File: src/rtl/hash_msg_feeder.sv
`default_nettype none
// ============================================================================
// Module   : hash_msg_feeder
// Purpose  : Buffers a host byte stream and feeds it to the DES hash core,
//            then captures the digest or reports a timeout.
// Revision : 1.0  initial release
// ============================================================================
module hash_msg_feeder #(
    parameter int FIFO_DEPTH     = 16,
    parameter int TIMEOUT_CYCLES = 1024
) (
    input  logic        clk,
    input  logic        rst_n,
    input  logic        start,
    input  logic [63:0] len,
    input  logic        in_valid,
    input  logic [7:0]  in_data,
    output logic        in_ready,
    output logic [63:0] hash_C,
    output logic        hash_M_valid,
    output logic [7:0]  hash_M,
    input  logic        hash_ready,
    input  logic [31:0] hash_digest,
    output logic [31:0] digest,
    output logic        digest_valid,
    output logic        timeout,
    output logic        busy
);

    localparam int AW = $clog2(FIFO_DEPTH);
    localparam int WW = (TIMEOUT_CYCLES > 1) ? $clog2(TIMEOUT_CYCLES) : 1;
    localparam logic [WW-1:0] WAIT_LAST = WW'(TIMEOUT_CYCLES - 1);

    localparam logic [1:0] ST_IDLE   = 2'd0;
    localparam logic [1:0] ST_STREAM = 2'd1;
    localparam logic [1:0] ST_WAIT   = 2'd2;

    logic [1:0]    state;
    logic [7:0]    mem [FIFO_DEPTH];
    logic [AW:0]   wr_ptr;
    logic [AW:0]   rd_ptr;
    logic [63:0]   acc_cnt;
    logic [63:0]   sent_cnt;
    logic [WW-1:0] wait_cnt;

    logic fifo_empty;
    logic fifo_full;
    logic push;
    logic pop;

    // Extra pointer bit distinguishes full from empty when the indices match.
    assign fifo_empty = (wr_ptr == rd_ptr);
    assign fifo_full  = (wr_ptr[AW] != rd_ptr[AW]) &&
                        (wr_ptr[AW-1:0] == rd_ptr[AW-1:0]);

    assign in_ready = (state == ST_STREAM) && !fifo_full && (acc_cnt < hash_C);
    assign push     = in_valid && in_ready;
    assign pop      = (state == ST_STREAM) && !fifo_empty;
    assign busy     = (state != ST_IDLE);

    always_ff @(posedge clk) begin
        if (push) begin
            mem[wr_ptr[AW-1:0]] <= in_data;
        end
    end

    always_ff @(posedge clk or negedge rst_n) begin
        if (!rst_n) begin
            state        <= ST_IDLE;
            wr_ptr       <= '0;
            rd_ptr       <= '0;
            acc_cnt      <= '0;
            sent_cnt     <= '0;
            wait_cnt     <= '0;
            hash_C       <= '0;
            hash_M       <= '0;
            hash_M_valid <= 1'b0;
            digest       <= '0;
            digest_valid <= 1'b0;
            timeout      <= 1'b0;
        end else begin
            digest_valid <= 1'b0;
            timeout      <= 1'b0;

            // push is only possible in STREAM, since in_ready gates it
            if (push) begin
                wr_ptr  <= wr_ptr + 1'b1;
                acc_cnt <= acc_cnt + 64'd1;
            end

            case (state)
                ST_IDLE: begin
                    hash_M_valid <= 1'b0;
                    if (start && (len != 64'd0)) begin
                        hash_C   <= len;
                        acc_cnt  <= '0;
                        sent_cnt <= '0;
                        wr_ptr   <= '0;
                        rd_ptr   <= '0;
                        state    <= ST_STREAM;
                    end
                end

                ST_STREAM: begin
                    if (pop) begin
                        hash_M       <= mem[rd_ptr[AW-1:0]];
                        hash_M_valid <= 1'b1;
                        rd_ptr       <= rd_ptr + 1'b1;
                        sent_cnt     <= sent_cnt + 64'd1;
                        if ((sent_cnt + 64'd1) == hash_C) begin
                            wait_cnt <= '0;
                            state    <= ST_WAIT;
                        end
                    end else begin
                        hash_M_valid <= 1'b0;
                    end
                end

                ST_WAIT: begin
                    hash_M_valid <= 1'b0;
                    if (hash_ready) begin
                        digest       <= hash_digest;
                        digest_valid <= 1'b1;
                        state        <= ST_IDLE;
                    end else if (wait_cnt == WAIT_LAST) begin
                        timeout <= 1'b1;
                        state   <= ST_IDLE;
                    end else begin
                        wait_cnt <= wait_cnt + 1'b1;
                    end
                end

                default: begin
                    hash_M_valid <= 1'b0;
                    state        <= ST_IDLE;
                end
            endcase
        end
    end

endmodule
`default_nettype wire
File: config.mk
export PLATFORM = ihp-sg13g2
export DESIGN_NAME = hash_msg_feeder
export DESIGN_NICKNAME = d
export VERILOG_FILES = /design/src/rtl/hash_msg_feeder.sv
export SDC_FILE = /design/constraint.sdc
export NUM_CORES = 1
export LEC_CHECK = 0
export BUFFER_PORTS_ARGS = -buffer_cell sg13g2_buf_2
export CAP_MARGIN = 20
export CORE_MARGIN = 18
export CORE_UTILIZATION = 35
export CTS_CLUSTER_SIZE = 6
export DETAILED_ROUTE_END_ITERATION = 8
export SETUP_SLACK_MARGIN = 0.5
export SYNTH_ARGS = -nofsm -noshare
export SYNTH_HDL_FRONTEND = slang
export SYNTH_SLANG_ARGS = --single-unit
File: constraint.sdc
create_clock -name clk -period 3.3 [get_ports clk]
set_clock_uncertainty 0.1 [all_clocks]
set_input_delay 0.33 -clock clk [delete_from_list [all_inputs] [get_ports clk]]
set_output_delay 0.33 -clock clk [all_outputs]
set_load 0.02 [all_outputs]
Yosys cells after proc, flatten, opt, wreduce, memory -nomap -nowiden --
Memory sizes are Yosys's and may differ from the RTL's. A register that Yosys moved wholly into a read port is not among the register bits. Index checks and enable logic that the tools add are counted.
Operators by class: add/subtract/negate cells 5, order comparisons 1, eq/ne operators 13, mux-type cells 32, reductions and logical operators 20
Operators with widths (count):
- two-way mux 64 bit | 5
- adder 64 x 1 -> 64 bit (second input constant) | 2
- one-hot mux 64 bit (2 select lines) | 1
- == test 64 bit | 1
- less-than comparator 64 bit | 1
- nonzero test 64 bit | 1
- two-way mux 10 bit | 4
- two-way mux 5 bit | 5
- one-hot mux 10 bit (2 select lines) | 1
- adder 10 x 1 -> 10 bit (second input constant) | 1
- adder 5 x 1 -> 5 bit (second input constant) | 2
- == test 10 bit (second input constant) | 1
- two-way mux 2 bit | 5
- one-hot mux 5 bit (2 select lines) | 1
- two-way mux 1 bit | 9
- != test 2 bit (second input constant) | 4
- logical AND 1 bit | 6
- one-hot mux 2 bit (3 select lines) | 1
- AND reduction 2 bit | 3
- nonzero test 2 bit | 3
- == test 5 bit | 1
- AND reduction 5 bit | 1
- == test 4 bit | 1
- AND reduction 4 bit | 1
- 8 further kinds | 10
Word-level totals: bits in registers 249, memory bits (writable) 128, input bits 109, logic and storage cells 83, memories kept 1
Memories:
- mem | depth 16, bits a word 8, rd ports 1, clocked after memory_dff 1, write ports 1, RTL line 39 | logic [7:0] mem [FIFO_DEPTH];

Logic depth before layout (Yosys ltp) --
Gate-level depths: netlist (run 1).
depth after elaboration 9, depth in mapped cells 16

Worst setup path before layout (run 1) --
Ideal clock, no wire load.
kind register -> register, from register sent_cnt[23], to register wait_cnt[0], library setup time 124 ps, arrival 2046 ps, setup slack 1030 ps, stages on the path, launching flop included 16, buffers on the path 5, cells stage by stage dfrbpq_1 -> buf_4 -> and4_1 -> buf_4 -> and4_1 -> buf_4 -> nand4_1 -> buf_4 -> nor4_2 -> xnor2_1 -> or4_1 -> nor4_1 -> nand4_1 -> o21ai_1 -> buf_4 -> a21oi_2
On the way: word-level cells in the longest chain between the ends 4
RTL lines:
- start: declaration | RTL line 43 | logic [63:0] sent_cnt;
- start signal: assignment | RTL line 109 | sent_cnt <= sent_cnt + 64'd1;
- adder 64 x 1 -> 64 bit | RTL line 110 | if ((sent_cnt + 64'd1) == hash_C) begin
- == test 64 bit | RTL line 110
- != test 2 x 1 -> 1 bit (no source line)
- AND reduction 5 bit (no source line)
- end signal: assignment | RTL line 129 | wait_cnt <= wait_cnt + 1'b1;
- end: declaration | RTL line 44 | logic [WW-1:0] wait_cnt;
Every way passes these cells. A chain may end at the register's enable or synchronous reset.

Final worst setup path (run 1) --
from input len[30], to register hash_C[23]
On the way: word-level cells in the longest chain between the ends 3
RTL lines:
- start: declaration | RTL line 15 | input logic [63:0] len,
- nonzero test 64 bit | RTL line 94 | if (start && (len != 64'd0)) begin
- logical AND 1 bit | RTL line 94
- AND reduction 2 bit (no source line)
- end signal: assignment | RTL line 95 | hash_C <= len;
- end: declaration | RTL line 19 | output logic [63:0] hash_C,
Every way passes these cells.

==> results, run 1 <==
- The delay of the slowest critical-path stage is 0.37 ns.
- At the end of routability-driven placement, the weighted congestion stood at 0.536.
- The final design instance area without fill is 48100 um2.
- The number of clock buffers added by TritonCTS is 82.
- By instance count, the cell type seen most on the critical path is sg13g2_buf_1.
- Relative to the synthesized area, the layout overhead comes to 16.9%.
- In this run, the number of DRC markers left after iteration 0 of detailed routing was 1321.
- The total iterations of the first detailed-routing run is 5.
- Synthesis inferred 385 register bits.
- The per-cell routed wire length is 35.3 um.
- The pin slew with the least headroom to its limit is 0.464 ns.
- The post-synthesis area per instance is 17.0 um2.
- In this run the cell area measured after placement is 42900 um2.
- The total global-route track usage is 0.0873.
- Once detail routing completed, the nets flagged for antenna violations numbered 0.
- The net count of the finished layout is 2899.
- In this run the horizontal extent of the chip is 379 um.
- The number of top-level pins is 218.
- The mapped cell area is 41100 um2.
- The nature of the critical path endpoint is a flip-flop.
- The highest layer used for signal routing is Metal5.
- Setup violations remaining at the end of the flow were counted as 0.
- The root buffer cell chosen for the clock tree is sg13g2_buf_16.
- The area of the core region is 116000 um2.
- Of all nets on the critical path, the largest fanout is 8.
- The count of buffering cells on the critical path with inverters included is 8.
- In this run the vertical extent of the chip is 379 um.
- The cell count after synthesis came out at 2413.
- The routed via count divided by cell count is 6.57.
- STA puts the critical path data required time at 3.42 ns.
- After layout, the minimum clock period comes to 2.80 ns.
- The count of inserted tapcells is 0.
- In the routed design, unresolved DRC markers number 0.
- The total overflow reported by the global router is 0.
- Clock tree synthesis found a total of 385 sinks.
- At the worst endpoint, the arrival time is 2.91 ns.
- The standby leakage power is 4580 nW.
- In the layout the commonest cells are sg13g2_dfrbpq_1, sg13g2_mux2_1, sg13g2_buf_2.
- Setup repair after global routing could not meet its margin everywhere.
- The overall routed net length is 98900 um.
- The clock latency at the later pin of the worst-skew pair is 0.34 ns.
- The type of the setup path with the least slack is in2reg.
- The die covers 144000 um2.
- TritonCTS built the clock tree.
- The headroom to the max-slew limit is 0.815.
- The count of final hold-check violations is 0.
- The routed design uses 3750 um of Metal4 wire.
- The kind of cell with the highest combined delay along the critical path is buffers and inverters.
- The smallest setup slack after layout is 0.505 ns.
- The maximum vdd ir drop is 8.90 mV.
- The run finished, with violations left.
- The Metal2 routed wirelength after detailed routing is 49700 um.
- Entering global routing, the biggest net connects 17 pins.
- The endpoint identified for the worst register-to-register timing path is acc_cnt[60].
- The checks that failed: fanout limit.
- The total count of max-transition violations in the final report is 0.
- The via count of the first global-routing pass is 18.3k.
- The proportion of synthesized chip area in sequential cells is 0.458.
- STA classifies the critical path startpoint as an input pin.
- Leaving out fill and tap cells, the most frequent cell in the layout is sg13g2_dfrbpq_1.
- The worst-case clock buffer depth is 3.
- Traced cell by cell, the critical path runs through dlygate4sd3_1, buf_2, nor4_1, buf_1, nand4_1, nor4_1, nor3_2, buf_1, buf_1, buf_1, buf_1, buf_1, mux2_1.
- The primary flip-flop cell chosen by synthesis mapping is sg13g2_dfrbpq_1.
- In the final layout, the share of cells above drive strength 1 is 0.141.
- Static timing analysis puts the maximum clock frequency at 358 MHz.
- The slowest stage of the critical path belongs to the cell sg13g2_dlygate4sd3_1.
- The total power divided by cell area is 392 nW/um2.
- The repair_antennas step left the layout with diodes totalling 0.
- OpenSTA, run right after detailed placement, puts the worst setup slack at 0.00961 ns.
- The initial utilization of the core area, before any placement, comes to 0.353.
- The max capacitance violation total is 0.
- After detailed routing, the Metal3 layer carries 45400 um of wire.
- The number of max-fanout violations in the final report came to 1.
- The initial antenna violation count is 0.
- The clock transition time at the flip-flop clock pins of the worst setup and hold paths is 0.02 ns.
- Input and output buffers added on the ports amount to 217.
- The length in cells of the worst reg-to-reg path is 14.
- The start point of the worst hold path is len[18].
- For this run, the number of Yosys warnings is 1.
- The routed via count is 18.4k.
- The number of core rows is 90.
- The number of H-tree levels is 4.
- The tightest min-delay check is of the in2reg type.
- Dividing the final minimum period by the clock period gives 0.847.
- In this run, distinct cell masters in the synthesized netlist total 35.
- The worst hold path was traced through 3 stages.
- For hold timing, the worst endpoint is hash_C[18].
- The worst register-to-register path has a setup slack of 0.64 ns.
- In this run the critical register-to-register path is launched from hash_C[4].
- Detailed placement finished with a half-perimeter wire length of 75600 um.
- The first global-routing pass estimated 143000 um of wire.
==> layer usage <==
metal   vias up  global-route usage
Metal1     9275                   -
Metal2     8637               0.206
Metal3      523               0.147
Metal4        4             0.00222
Metal5        -                   0
==> cell usage after synthesis (13+ instances only) <==
| cell type | instances | area (um2) |
|---|---|---|
| sg13g2_nand2_1 | 137 | 994 |
| sg13g2_or4_1 | 13 | 189 |
| sg13g2_or3_1 | 23 | 292 |
| sg13g2_o21ai_1 | 210 | 1910 |
| sg13g2_nor2b_1 | 58 | 526 |
| sg13g2_nor2_1 | 159 | 1150 |
| sg13g2_dfrbpq_1 | 385 | 18900 |
| sg13g2_or2_1 | 18 | 163 |
| sg13g2_a22oi_1 | 15 | 163 |
| sg13g2_a21o_1 | 17 | 216 |
| sg13g2_buf_2 | 72 | 653 |
| sg13g2_nand4_1 | 66 | 719 |
| sg13g2_buf_4 | 28 | 406 |
| sg13g2_a221oi_1 | 19 | 276 |
| sg13g2_nor4_1 | 47 | 512 |
| sg13g2_a21oi_1 | 88 | 798 |
| sg13g2_inv_1 | 86 | 468 |
| sg13g2_buf_1 | 232 | 1680 |
| sg13g2_mux2_1 | 250 | 4540 |
| sg13g2_nand3b_1 | 17 | 216 |
| sg13g2_and3_1 | 16 | 203 |
| sg13g2_nand3_1 | 105 | 953 |
| sg13g2_and2_1 | 39 | 354 |
| sg13g2_nand2b_1 | 51 | 463 |
| sg13g2_nor3_1 | 59 | 535 |
| sg13g2_xnor2_1 | 73 | 1060 |
| sg13g2_xor2_1 | 51 | 740 |
| sg13g2_mux4_1 | 36 | 1370 |
| sg13g2_and4_1 | 20 | 290 |
==> worst reg2reg max path, stage delays in order (launching register included) <==
cell             delay (ns)
sg13g2_dfrbpq_1        0.24
sg13g2_inv_1           0.09
sg13g2_a221oi_1        0.15
sg13g2_a221oi_1        0.11
sg13g2_or4_1           0.23
sg13g2_a221oi_1        0.22
sg13g2_o21ai_1         0.20
sg13g2_a21oi_2         0.20
sg13g2_nand2_2         0.19
sg13g2_buf_1           0.11
sg13g2_buf_1           0.12
sg13g2_buf_2           0.14
sg13g2_buf_1           0.14
sg13g2_nor3_1          0.14
sg13g2_mux2_1          0.18
==> area by class of cell <==
cell class / instances / area [um2]
Timing Repair Buffer: 503 / 4350
Sequential cell: 385 / 18900
Clock inverter: 2 / 16.3
Clock buffer: 97 / 4400
Tie cell: 128 / 929
Fill cell: 6981 / 68300
Inverter: 86 / 468
Multi-Input combinational cell: 1604 / 19100
==> logic make-up (layout without fill, tap and decap cells) <==
logic type,count (synthesis),in the layout,share of synthesized area
buffers and inverters,423,688,0.0809
XOR/XNOR,124,124,0.0438
other,1,128,0.000176
AO/OA/AOI/OAI,351,351,0.0823
multiplexers,286,286,0.144
flip-flops,385,385,0.458
AND/OR/NAND/NOR,843,843,0.191
==> worst max path at each step <==
stage,endpoint,cells after the start,from,slack [ns]
floorplan,wait_cnt[0],15,sent_cnt[23],1.03
global route,acc_cnt[60],14,hash_C[50],0.48
finish,hash_C[23],13,len[30],0.50
CTS,acc_cnt[34],13,hash_C[4],0.50
global placement,hash_C[23],11,len[5],-0.01
detailed placement,hash_C[23],11,len[5],0.01
==> where the power goes <==
part	internal (W)	switching [W]
combinational	0.00205	0.00211
sequential	0.00786	0.000816
clock	0.00426	0.00177
total	0.0142	0.00470
==> what timing repair did <==
item / CTS / global route
endpoints found under the setup margin: 174 / 162
hold endpoints to repair: 8 / 11
pin swaps: 9 / 15
setup buffers: 12 / 22
hold buffers: 8 / 11
gates resized for setup: 10 / 39
==> per-stage QoR <==
stage | TNS [ns] | utilization | instances | hold WS (ns) | total power, W
after floorplan | 0 | - | 2540 | 0.164 | 0.0114
after global placement | -0.0204 | 0.368 | 2653 | 0.187 | 0.0127
after detailed placement | 0 | 0.368 | 2653 | 0.180 | 0.0128
after CTS | 0 | 0.409 | 2772 | 0.00548 | 0.0189
after global routing | 0 | 0.413 | 2805 | 0.00146 | 0.0195
final | 0 | 0.413 | 2805 | 0.0709 | 0.0189
==> state kept, by name, indices dropped and copies added (netlist names), 2 cells and up <==
register	cells
hash_C	64
digest	32
wait_cnt	10
hash_M	8
state	2
acc_cnt	64
mem	128
wr_ptr	5
sent_cnt	64
rd_ptr	5
Note: power is estimated with default switching activity, not from simulation.
==> inputs of run 2 (changes only) <==
==> constraint.sdc (replaced) <==
create_clock -name clk -period 2.8 [get_ports clk]
set_clock_uncertainty 0.1 [all_clocks]
set_input_delay 0.28 -clock clk [delete_from_list [all_inputs] [get_ports clk]]
set_output_delay 0.28 -clock clk [all_outputs]
set_load 0.02 [all_outputs]
==> run 2 against run 1 <==
The run still ends with fanout limit unresolved. Hold slack worse by 0.033 ns. Global-route usage grew 0.27 points. Total power grew 21%. Sequential power rose by 16%. Clock power up 18%. Utilization is 2.8 points higher. Highest routed layer unchanged. Sequential share of layout area shrank 2.3 points. Combinational power up 35%. First-iteration DRC count is 1.6% lower.
==> results, run 2 (synthesized netlist as in run 1, its figures left out) <==
- The type of the setup path with the least slack is reg2reg.
- The worst-case clock buffer depth was 3 (unchanged).
- The starting density of the core is 0.353 (unchanged).
- The ratio of cells with drive above 1 in the final layout is 0.196 (+0.0549).
- The flip-flop count of the largest register, all copies and words added is 128 (unchanged).
- The TritonCTS clock tree is done.
- The data arrival at the endpoint of the critical path is 2.68 ns (-0.23 ns).
- The count of antenna diodes in the layout is 0 (unchanged).
- Relative to the synthesized area, the layout overhead comes to 24.7%.
- The final setup violation count is 0 (unchanged).
- The post-detailed-route DRC marker count is 0 (unchanged).
- The per-cell routed wire length is 34.4 um (-2.5%).
- After layout, the minimum clock period comes to 2.57 ns.
- The reg-to-reg startpoint is sent_cnt[2].
- The headroom to the max-slew limit came to 0.833 (+0.0180).
- The part of the cycle the worst path needs is 0.917.
- The element type at the critical path start is a flip-flop.
- The required time of the worst setup path came to 2.91 ns (-0.51 ns).
- The most common cell after layout, fill and taps aside is sg13g2_dfrbpq_1.
- The number of buffers added by the clock tree synthesis step is 82 (unchanged).
- The height of the die is 379 um (unchanged).
- The nature of the critical path endpoint is a flip-flop.
- The count of inserted tapcells is 0 (unchanged).
- The initial antenna violation count was 0 (unchanged).
- The largest net degree at the start of global routing is 17 (unchanged).
- The path type of the worst min-delay path is in2reg.
- The smallest setup slack after layout is 0.232 ns (-0.272 ns).
- The sum of negative setup slack is 0 ns (unchanged).
- The total count of max-transition violations in the final report is 0 (unchanged).
- The cell chosen for the clock root is sg13g2_buf_16.
- The x dimension of the die is 379 um (unchanged).
- In this run the most critical hold path is launched from len[21].
- The routed via count divided by cell count is 6.47 (-1.6%).
- The total global-route track usage is 0.0901 (+0.00271).
- The total iterations of the first detailed-routing run is 5 (unchanged).
- The port buffer count is 217 (unchanged).
- The number of DRC markers after the initial detailed-route iteration was 1300 (-1.6%).
- The setup slack after placement came to 0.0593 ns (+0.0497 ns).
- The number of max-fanout violations in the final report came to 1 (unchanged).
- The flow ran to the end, but the final reports show violations.
- The overall routed net length was 103000 um (+4.2%).
- The total power divided by cell area is 445 nW/um2 (+13%).
- The checks that failed: fanout limit.
- The total overflow reported by the global router is 0 (unchanged).
- The standby leakage power is 4460 nW (-2.7%).
- The first-pass GRT wire length is 149000 um (+4.1%).
- The area of the core region came to 116000 um2 (unchanged).
- The CTS sink count is 385 (unchanged).
- The via count of the first global-routing pass came to 19.4k (+6.3%).
- The number of core rows came to 90 (unchanged).
- The clock latency at the later pin of the worst-skew pair is 0.33 ns (about the same).
- The routed via count was 19.4k (+5.2%).
- The total number of nets in the final design came to 3093 (+6.7%).
- The detailed placer's ending HPWL is 77200 um (+2.2%).
- The count of final hold-check violations was 0 (unchanged).
- Tracing the worst setup path back leads to its startpoint at sent_cnt[2].
- The clock transition time at the flip-flop clock pins of the worst setup and hold paths is 0.02 ns (about the same).
- The fmax is 389 MHz.
- The maximum vdd ir drop is 7.06 mV (-21%).
- The number of top-level pins is 218 (unchanged).
- The antenna violation net count after detailed routing came to 0 (unchanged).
- The pin slew with the least headroom to its limit was 0.419 ns (-0.0450 ns).
- The final RePlAce weighted congestion came to 0.545 (+1.7%).
- The max capacitance violation total is 0 (unchanged).
- The maximum fanout encountered on the critical timing path was 8 (unchanged).
- The floorplan die area is 144000 um2 (unchanged).
- The number of H-tree levels is 4 (unchanged).
- Leaving out fill and tap cells, the most frequent cells in the layout are sg13g2_dfrbpq_1, sg13g2_buf_1, sg13g2_buf_2.
- Setup repair after global routing could not meet its margin everywhere.
-- run 2: cell count changes in the layout (fill, tap and decap cells not counted), moves of 6 or more --
cell | previous run | this run
sg13g2_nor3_1 | 54 | 38
sg13g2_buf_1 | 232 | 300
sg13g2_buf_2 | 241 | 276
sg13g2_buf_16 | 97 | 103
sg13g2_buf_4 | 10 | 21
sg13g2_nor2_2 | 5 | 13
sg13g2_nor2_1 | 156 | 148
sg13g2_nor3_2 | 9 | 25
sg13g2_dlygate4sd3_1 | 19 | 43
sg13g2_dfrbpq_2 | 5 | 42
sg13g2_nor4_2 | 15 | 26
sg13g2_dfrbpq_1 | 380 | 343
sg13g2_buf_8 | 1 | 51
sg13g2_nor4_1 | 41 | 30
-- run 2: stage by stage --
step | utilization | area [um2] | instances | hold slack [ns] | power, W
after detailed placement | 0.376 | 43700 | 2720 | 0.192 | 0.0152
after CTS | 0.428 | 49800 | 2941 | 0.000283 | 0.0226
after floorplan | - | 42100 | 2540 | 0.164 | 0.0134
final | 0.441 | 51300 | 2999 | 0.0377 | 0.0228
after global routing | 0.441 | 51300 | 2999 | 0.000911 | 0.0236
after global placement | 0.376 | 43700 | 2719 | 0.191 | 0.0152
-- run 2: path summary, 6_finish.rpt --
check                                     to  slack, ns  cells past startpoint
worst max-delay path             wait_cnt[7]       0.23                     16
worst min-delay path              hash_C[21]       0.04                      3
worst max register to register   wait_cnt[7]       0.23                     16
worst min register to register  sent_cnt[63]       0.20                      1
max in group asynchronous         hash_C[53]       1.61                      4
min in group asynchronous       sent_cnt[34]       0.32                      2
-- run 2: per-layer routing --
metal   global-route usage  wire, um
Metal2               0.210     50900
Metal3               0.153     47600
Metal4             0.00225      4530
Metal5                   0        65
-- run 2: what timing repair did --
action / in CTS / in global routing
resized for setup: 122 / 126
hold buffers: 26 / 17
pin swaps: 58 / 58
cloned: 0 / 0
endpoints found under the setup margin: 210 / 239
endpoints found under the hold margin: 26 / 17
setup buffers: 96 / 41
-- run 2: report_power, final --
group	switching, W	internal, W	total [W]
Clock	0.00209	0.00502	0.00712
Combinational	0.00282	0.00281	0.00562
Sequential	0.000815	0.00929	0.0101
Total	0.00572	0.0171	0.0228
-- run 2: critical path, cell delays in order (launching register included) --
cell and delay, ns:
sg13g2_dfrbpq_2 0.19, sg13g2_nand4_1 0.16, sg13g2_buf_1 0.11, sg13g2_nor3_2 0.09, sg13g2_buf_2 0.12, sg13g2_buf_2 0.08, sg13g2_and4_2 0.23, sg13g2_nand4_1 0.20
sg13g2_buf_1 0.11, sg13g2_a21oi_1 0.09, sg13g2_nor2_2 0.09, sg13g2_nor4_2 0.18, sg13g2_nand4_1 0.26, sg13g2_buf_2 0.14, sg13g2_o21ai_1 0.13, sg13g2_buf_8 0.12
sg13g2_o21ai_1 0.06
-- run 2: area by class of cell --
class                           instances  area [um2]
Sequential cell                       385       18900
Inverter                               86         477
Timing Repair Buffer                  697        7160
Multi-Input combinational cell       1604       19400
Clock inverter                          2        16.3
Fill cell                            6741       65100
Tie cell                              128         929
Clock buffer                           97        4400
